`src/rtl/cp0_exception_unit.sv`:
```
// Coprocessor-0 at the M stage: SR/Cause/EPC, interrupt/exception arbitration, eret, mtc0/mfc0.
// Optional PRId register (Rd=15) is enabled by defining CP0_PRID_EN.
module cp0_exception_unit #(
    parameter logic [31:0] HANDLER_PC = 32'h0000_4180,
    parameter logic [31:0] PRID_VALUE = 32'h2022_0BAA
) (
    input  logic        clk,
    input  logic        reset,
    input  logic [31:0] M_PC,
    input  logic        M_BD,
    input  logic [4:0]  M_ExcCode,
    input  logic        M_EXLClr,
    input  logic        M_CP0Write,
    input  logic [4:0]  M_Rd,
    input  logic [31:0] M_WData,
    input  logic [5:0]  HWInt,
    output logic        Req,
    output logic [31:0] EPCOut,
    output logic [31:0] CP0Out,
    output logic        EXL
);

    localparam logic [4:0] RD_SR    = 5'd12;
    localparam logic [4:0] RD_CAUSE = 5'd13;
    localparam logic [4:0] RD_EPC   = 5'd14;
    localparam logic [4:0] RD_PRID  = 5'd15;

    // The pipeline registers own the redirect; these only reject nonsensical constants.
    if (HANDLER_PC[1:0] != 2'b00) begin : g_bad_handler
        $error("HANDLER_PC must be word-aligned");
    end
    if (PRID_VALUE == 32'h0) begin : g_bad_prid
        $error("PRID_VALUE must be nonzero");
    end

    logic [5:0]  sr_im_q, sr_im_d;
    logic        sr_exl_q, sr_exl_d;
    logic        sr_ie_q, sr_ie_d;
    logic        cause_bd_q, cause_bd_d;
    logic [5:0]  cause_ip_q, cause_ip_d;
    logic [4:0]  cause_exc_q, cause_exc_d;
    logic [31:0] epc_q, epc_d;

    logic int_req, exc_req;
    logic [31:0] sr_val, cause_val;

    assign int_req = sr_ie_q & ~sr_exl_q & |(HWInt & sr_im_q);
    assign exc_req = ~sr_exl_q & (M_ExcCode != 5'd0);
    assign Req     = int_req | exc_req;
    assign EPCOut  = epc_q;
    assign EXL     = sr_exl_q;

    assign sr_val    = {16'b0, sr_im_q, 8'b0, sr_exl_q, sr_ie_q};
    assign cause_val = {cause_bd_q, 15'b0, cause_ip_q, 3'b0, cause_exc_q, 2'b0};

    always_comb begin
        sr_im_d     = sr_im_q;
        sr_exl_d    = sr_exl_q;
        sr_ie_d     = sr_ie_q;
        cause_bd_d  = cause_bd_q;
        cause_ip_d  = HWInt;
        cause_exc_d = cause_exc_q;
        epc_d       = epc_q;
        // Req dominates eret, which dominates mtc0.
        if (Req) begin
            sr_exl_d    = 1'b1;
            cause_bd_d  = M_BD;
            cause_exc_d = int_req ? 5'd0 : M_ExcCode;
            epc_d       = M_BD ? (M_PC - 32'd4) : M_PC;
        end else if (M_EXLClr) begin
            sr_exl_d = 1'b0;
        end else if (M_CP0Write) begin
            case (M_Rd)
                RD_SR: begin
                    sr_im_d  = M_WData[15:10];
                    sr_exl_d = M_WData[1];
                    sr_ie_d  = M_WData[0];
                end
                RD_EPC:  epc_d = M_WData;
                default: ;
            endcase
        end
    end

    always_ff @(posedge clk) begin
        if (reset) begin
            sr_im_q     <= '0;
            sr_exl_q    <= 1'b0;
            sr_ie_q     <= 1'b0;
            cause_bd_q  <= 1'b0;
            cause_ip_q  <= '0;
            cause_exc_q <= '0;
            epc_q       <= '0;
        end else begin
            sr_im_q     <= sr_im_d;
            sr_exl_q    <= sr_exl_d;
            sr_ie_q     <= sr_ie_d;
            cause_bd_q  <= cause_bd_d;
            cause_ip_q  <= cause_ip_d;
            cause_exc_q <= cause_exc_d;
            epc_q       <= epc_d;
        end
    end

    always_comb begin
        CP0Out = 32'h0;
        case (M_Rd)
            RD_SR:    CP0Out = sr_val;
            RD_CAUSE: CP0Out = cause_val;
            RD_EPC:   CP0Out = epc_q;
`ifdef CP0_PRID_EN
            RD_PRID:  CP0Out = PRID_VALUE;
`else
            RD_PRID:  CP0Out = 32'h0;
`endif
            default:  CP0Out = 32'h0;
        endcase
    end

endmodule

```
`config.mk`:
```
export PLATFORM = ihp-sg13g2
export DESIGN_NAME = cp0_exception_unit
export DESIGN_NICKNAME = d
export VERILOG_FILES = /design/src/rtl/cp0_exception_unit.sv
export SDC_FILE = /design/constraint.sdc
export NUM_CORES = 1
export LEC_CHECK = 0
export BUFFER_PORTS_ARGS = -buffer_cell sg13g2_buf_4
export CAP_MARGIN = 20
export CORE_MARGIN = 22
export CORE_UTILIZATION = 55
export CTS_CLUSTER_SIZE = 6
export DETAILED_ROUTE_END_ITERATION = 8
export HOLD_SLACK_MARGIN = 0.08
export PLACE_DENSITY = 0.95
export SYNTH_ARGS = -nofsm -noshare
export SYNTH_HDL_FRONTEND = slang
export SYNTH_SLANG_ARGS = --single-unit
```
`constraint.sdc`:
```
create_clock -name clk -period 2.2 [get_ports clk]
set_input_delay 0.22 -clock clk [delete_from_list [all_inputs] [get_ports clk]]
set_output_delay 0.22 -clock clk [all_outputs]
set_load 0.03 [all_outputs]
```
==> results of run 1 <==
## per-layer routing
metal	track usage, %	part of all wire, %	routed length (um)	vias to the layer above
Metal1	-	-	-	1893
Metal2	26.3	54	9290	1676
Metal3	15.1	44	7510	83
Metal4	0	1.9	328	0
Metal5	0	0	0	-
## worst max path at each step
stage	from	to	slack, ps
final	sr_im_q[4]$_SDFFE_PP0P_	Req	490
after global routing	sr_im_q[4]$_SDFFE_PP0P_	Req	350
after CTS	sr_im_q[4]$_SDFFE_PP0P_	Req	500
after detailed placement	M_Rd[4]	EPCOut[19]$_SDFFE_PP0P_	430
after global placement	M_Rd[4]	EPCOut[20]$_SDFFE_PP0P_	490
after floorplan	M_Rd[4]	CP0Out[2]	970
## cells in the final DEF, fill, tap and decap left out, drive strengths merged
cell	Yosys	final
nor4	16	16
or4	4	4
and4	2	2
xor2	6	6
a22oi	19	19
xnor2	8	8
nor2	33	33
or2	3	3
or3	4	4
o21ai	18	18
nand2	16	16
nand2b	15	15
a221oi	2	2
buf	32	198
and2	22	22
nor2b	10	10
tiehi	1	52
nand3b	1	1
and3	6	6
nor3	35	35
dfrbpq	52	52
mux2	38	38
a21oi	35	35
inv	27	31
nand4	5	5
nand3	9	9
## state kept, by name, indices dropped and copies added (netlist names)
name,cells
sr_ie_q,1
EXL,1
sr_im_q,6
cause_exc_q,5
EPCOut,32
cause_bd_q,1
cause_ip_q,6
## report_power, final
group	switching (mW)	total, mW	internal (mW)
sequential	0.0345	1.38	1.35
combinational	0.209	0.414	0.205
clock	0.216	0.372	0.157
total	0.459	2.17	1.71
## cell type report
cell class	instances	area, um2
repair buffers	189	2490
multi-input cells	307	3330
clock inverters	4	21.8
flip-flops and latches	52	2550
inverters	27	149
clock buffers	9	131
fillers	471	2340
tie cells	52	377
## through the flow
stage               hold WS (ps)  setup WS, ps
finish                       134           487
global route                 112           352
CTS                          130           501
detailed placement           294           432
global placement             286           492
floorplan                    273           970
## logic make-up after synthesis
group | synth area share, %
flops | 39.9
compound gates | 11.2
buf+inv | 7.82
other cells | 0.114
xor+xnor | 3.18
simple gates | 26.9
mux | 10.8
==> results.tsv, run 1 <==
metric	value	unit
run status	completed	
number of placed instances, taps included	627	
post-placement cell area	8890	um2
quantity of I/O buffers inserted on ports	150	
fin util	79.4	%
antenna violations before repair	0	
Synth top area share	39.9	%
final setup skew	5.38	ps
gpl congestion	0.614	
post-route design area	9040	um2
overall power after layout	2.17	mW
total track usage	10.0	%
Critical Path Sink Type	output pin	
power density over the cells	240	nW/um2
Detail Route Antenna Nets	0	
clock tree from TritonCTS	built	
H-tree Lvls	3	
Synth area leaders	sg13g2_dfrbpq_1, sg13g2_mux2_1, sg13g2_a21oi_1	
max-slew violation count	0	
share of cells above drive strength 1	26.6	%
hold buffers post-CTS	0	
number of max-fanout violations in the final report	0	
initial standard-cell utilization of the core	56.1	%
type of the tightest min-delay check	in2reg	
Crit path top cell by count	sg13g2_buf_1	
number of core rows	28	
arrival time of the worst setup path	1490	ps
clock net sink count	52	
core area	11400	um2
Total Die Area	23000	um2
post-detailed-route wirelength per cell	26.7	um
source-to-sink clock delay at the later pin of the worst-skew pair	240	ps
number of I/O pins	151	
leading cell types by count after synthesis	sg13g2_dfrbpq_1, sg13g2_mux2_1, sg13g2_a21oi_1	
count of cell types in the netlist	32	
via count of the first global-routing pass	3729	
wire length of the first global-routing pass	26200	um
worst-case hold path end point	EPCOut[16]$_SDFFE_PP0P_	
category of the critical setup timing path	reg2out	
static leakage	220	nW
Worst-path clk slew	50	ps
CTS Root Cell	sg13g2_buf_4	
Peak supply drop	3.95	mV
Layout Nets	723	
Max stage delay on crit path	220	ps
per-instance average area after synthesis	15.2	um2
vias per inst	5.71	
endpoint required time on the critical path	1980	ps
slowest library cell on the worst path	sg13g2_nand3_1	
# setup viols final	0	
dominant register cell in the synthesized netlist	sg13g2_dfrbpq_1	
length in cells of the worst reg-to-reg path	6	
DR DRC count	0	
worst-path maximum fanout	8	
grt ovf	0	
synthesis-to-layout area growth	41.7	%
number of iterations in the first detailed-routing pass	4	
setup repair after global routing missed its margin	no	
cell area after technology mapping	6380	um2
most frequently used cell type in the post-synthesis netlist	sg13g2_dfrbpq_1	
number of buffers created by CTS	9	
critical path depth in cells	7	
post_cts resized	0	
number of warnings reported in the yosys synthesis log	1	
FF-to-FF setup slack	670	ps
Worst Hold Launch	reset	
horizontal die dimension	152	um
max-capacitance violation count	0	
Worst-Margin Slew	527	ps
Detailed Place HPWL	14600	um
number of well taps	0	
Synth area leader	sg13g2_dfrbpq_1	
cell family with the largest share of critical-path delay	buffers and inverters	
buffer count from post-CTS setup fixing	0	
relative max-transition margin	79.0	%
Hold Path Cell Cnt	2	
count of vias placed by the detailed router	3652	
# diodes	0	
final period utilization	77.9	%
final critical-path required period	1710	ps
peak clock frequency supported by timing	0.584	GHz
ordered cell list for the critical path	a22oi_1, nand3_1, a21oi_1, inv_2, buf_1, buf_1, buf_4	
Die H	152	um
reg2reg start	sr_im_q[4]$_SDFFE_PP0P_	
Final Hold Vio Count	0	
Setup crit start kind	register	
flip-flop and latch count after synthesis	52	
proportion of synthesized chip area in sequential cells	39.9	%
maximum number of buffers from clock root to sink	2	
pin count of the biggest net entering global routing	9	
buffers plus inverters on the worst setup path	4	
number of DRC violations after detailed-routing iteration 0	305	
R2R Path End	sr_im_q[4]$_SDFFE_PP0P_	
number of instances in the synthesized netlist	419	
Non-Filler Instances	640	
wire length reported by the detailed router	17100	um
final-layout setup total negative slack	0	ps
Power figures use the tool's default switching activity.
==> run 2, diff against run 1 <==
- CORE_UTILIZATION: 55 -> 51
- PLACE_DENSITY: 0.95 -> 0.89
- clock period: 2.2 -> 1.7 ns (I/O delays scaled with it)
==> run 2 against run 1 <==
Sequential power grew 30%. Sequential share of layout area down 0.53 points. Global-route usage barely moved. Highest routed layer is now Metal5. Routed wire length rose by 6.0%. Final area up 1.9%. Core utilization down 4.0 points. Die area up 5.5%. Clock skew grew 2.4 ps. Hold slack got worse by 30 ps. Count of clock-buffer cells in the layout unchanged. Via count up 2.4%.
==> results.tsv, run 2 (synthesized netlist as in run 1, its figures left out) <==
metric	value	unit	change
run status	completed		
antenna violations before repair	0		unchanged
Layout Nets	732		+1.2%
H-tree Lvls	3		unchanged
number of core rows	29		+3.6%
register cell area after layout	2550	um2	unchanged
post-route design area	9220	um2	+1.9%
vias per inst	5.76		+1.0%
grt ovf	0		unchanged
Max stage delay on crit path	210	ps	about the same
endpoint required time on the critical path	1530	ps	-450 ps
category of the critical setup timing path	reg2out		
clock net sink count	52		unchanged
ordered cell list for the critical path	a22oi_1, nand3_1, buf_4, a21oi_2, inv_2, buf_1, buf_1, buf_4		
post-detailed-route wirelength per cell	27.9	um	+4.5%
wire length reported by the detailed router	18100	um	+6.0%
clock tree from TritonCTS	built		
via count of the first global-routing pass	3781		+1.4%
Peak supply drop	3.28	mV	-17%
Setup crit start kind	register		
wire length of the first global-routing pass	27000	um	+3.2%
final setup skew	7.80	ps	+2.41 ps
final period utilization	88.4	%	
commonest cells after routing, fill and taps aside	sg13g2_buf_4, sg13g2_dfrbpq_1, sg13g2_tiehi, sg13g2_mux2_1, sg13g2_a21oi_1		
slowest library cell on the worst path	sg13g2_dfrbpq_1		
number of buffers created by CTS	9		unchanged
Detail Route Antenna Nets	0		unchanged
pin count of the biggest net entering global routing	9		unchanged
number of well taps	0		unchanged
setup repair after global routing missed its margin	no		
buffers plus inverters on the worst setup path	5		+1
Critical Path Sink Type	output pin		
arrival time of the worst setup path	1330	ps	-160 ps
Detailed Place HPWL	15200	um	+3.8%
worst-path maximum fanout	8		unchanged
DR DRC count	0		unchanged
count of vias placed by the detailed router	3741		+2.4%
core area	12200	um2	+7.3%
synthesis-to-layout area growth	44.4	%	
number of flip-flops under the largest register name	32		unchanged
CTS Root Cell	sg13g2_buf_4		
number of max-fanout violations in the final report	0		unchanged
max-capacitance violation count	0		unchanged
# diodes	0		unchanged
final-layout setup total negative slack	0	ps	unchanged
horizontal die dimension	156	um	+2.7%
peak clock frequency supported by timing	0.666	GHz	
multi-input logic area	3330	um2	+0.16%
# setup viols final	0		unchanged
most common cell after layout, fill and taps aside	sg13g2_buf_4		
number of I/O pins	151		unchanged
share of cells above drive strength 1	27.1	%	+0.56 points
type of the tightest min-delay check	in2reg		
number of iterations in the first detailed-routing pass	5		+1
max-slew violation count	0		unchanged
number of DRC violations after detailed-routing iteration 0	298		-2.3%
static leakage	262	nW	+19%
post-placement cell area	8940	um2	+0.55%
fill cell count	540		+15%
relative max-transition margin	88.7	%	+9.8 points
power density over the cells	307	nW/um2	+28%
FF-to-FF setup slack	310	ps	-360 ps
final critical-path required period	1500	ps	
initial standard-cell utilization of the core	52.3	%	-3.8 points
gpl congestion	0.565		-8.1%
Total Die Area	24300	um2	+5.5%
source-to-sink clock delay at the later pin of the worst-skew pair	230	ps	about the same
Worst-path clk slew	50	ps	about the same
Worst-Margin Slew	282	ps	-245 ps
Final Hold Vio Count	0		unchanged
maximum number of buffers from clock root to sink	2		unchanged
quantity of I/O buffers inserted on ports	150		unchanged
Die H	156	um	+2.7%
total track usage	10.0	%	-0.011 points
cell family with the largest share of critical-path delay	buffers and inverters		
-- run 2: cell count changes in the layout (fill, tap and decap cells not counted), sizes merged --
cell,delta
dlygate4sd3,+6
buf,+3
-- run 2: final timing paths --
check / start / to / depth (start not counted)
setup / recovery: sr_im_q[0]$_SDFFE_PP0P_ / Req / 8
hold / removal: reset / EPCOut[14]$_SDFFE_PP0P_ / 2
setup reg to reg: sr_im_q[0]$_SDFFE_PP0P_ / sr_im_q[4]$_SDFFE_PP0P_ / 9
hold reg to reg: cause_exc_q[1]$_SDFFE_PP0P_ / cause_exc_q[1]$_SDFFE_PP0P_ / 2
-- run 2: final cells by class --
type / count / area share, %
Sequential cell: 52 / 27.6
Timing Repair Buffer: 198 / 28.8
Clock inverter: 4 / 0.236
Clock buffer: 9 / 1.42
Tie cell: 52 / 4.10
Inverter: 27 / 1.61
Multi-Input combinational cell: 307 / 36.2
-- run 2: power by group --
group | switching (mW) | total [mW] | internal, mW
Clock | 0.273 | 0.476 | 0.203
Sequential | 0.0470 | 1.79 | 1.75
Combinational | 0.280 | 0.557 | 0.277
Total | 0.600 | 2.82 | 2.22
-- run 2: what timing repair did --
action | in CTS | in global routing
setup buffers | 0 | 2
endpoints found under the setup margin | 0 | 1
endpoints found under the hold margin | 3 | 3
resized for setup | 0 | 1
hold buffers | 3 | 3
-- run 2: metal layers --
metal	routed length (um)	up-vias	global-route usage, %	share of wire [%]
Metal5	29	-	0	0.16
Metal4	913	2	0.535	5.0
Metal3	6900	154	13.7	38
Metal2	10300	1673	27.6	57
Metal1	-	1912	-	-
-- run 2: worst reg2reg max path: cells and delay by family, from the launching register on --
kind / cells / stage delay, ps
flip-flops: 1 / 210
AO/OA/AOI/OAI: 3 / 360
buffers and inverters: 4 / 520
AND/OR/NAND/NOR: 2 / 190
-- run 2: through the flow --
step                hold slack [ps]  cells  power, mW  util [%]  worst slack (ps)
floorplan                       260    470       2.07         -               555
global placement                289    628       2.34      73.2               253
detailed placement              294    628       2.36      73.2               149
CTS                            81.1    644       2.82      74.9              3.91
global route                   87.4    649       2.92      75.5              65.5
finish                          105    649       2.82      75.5               197
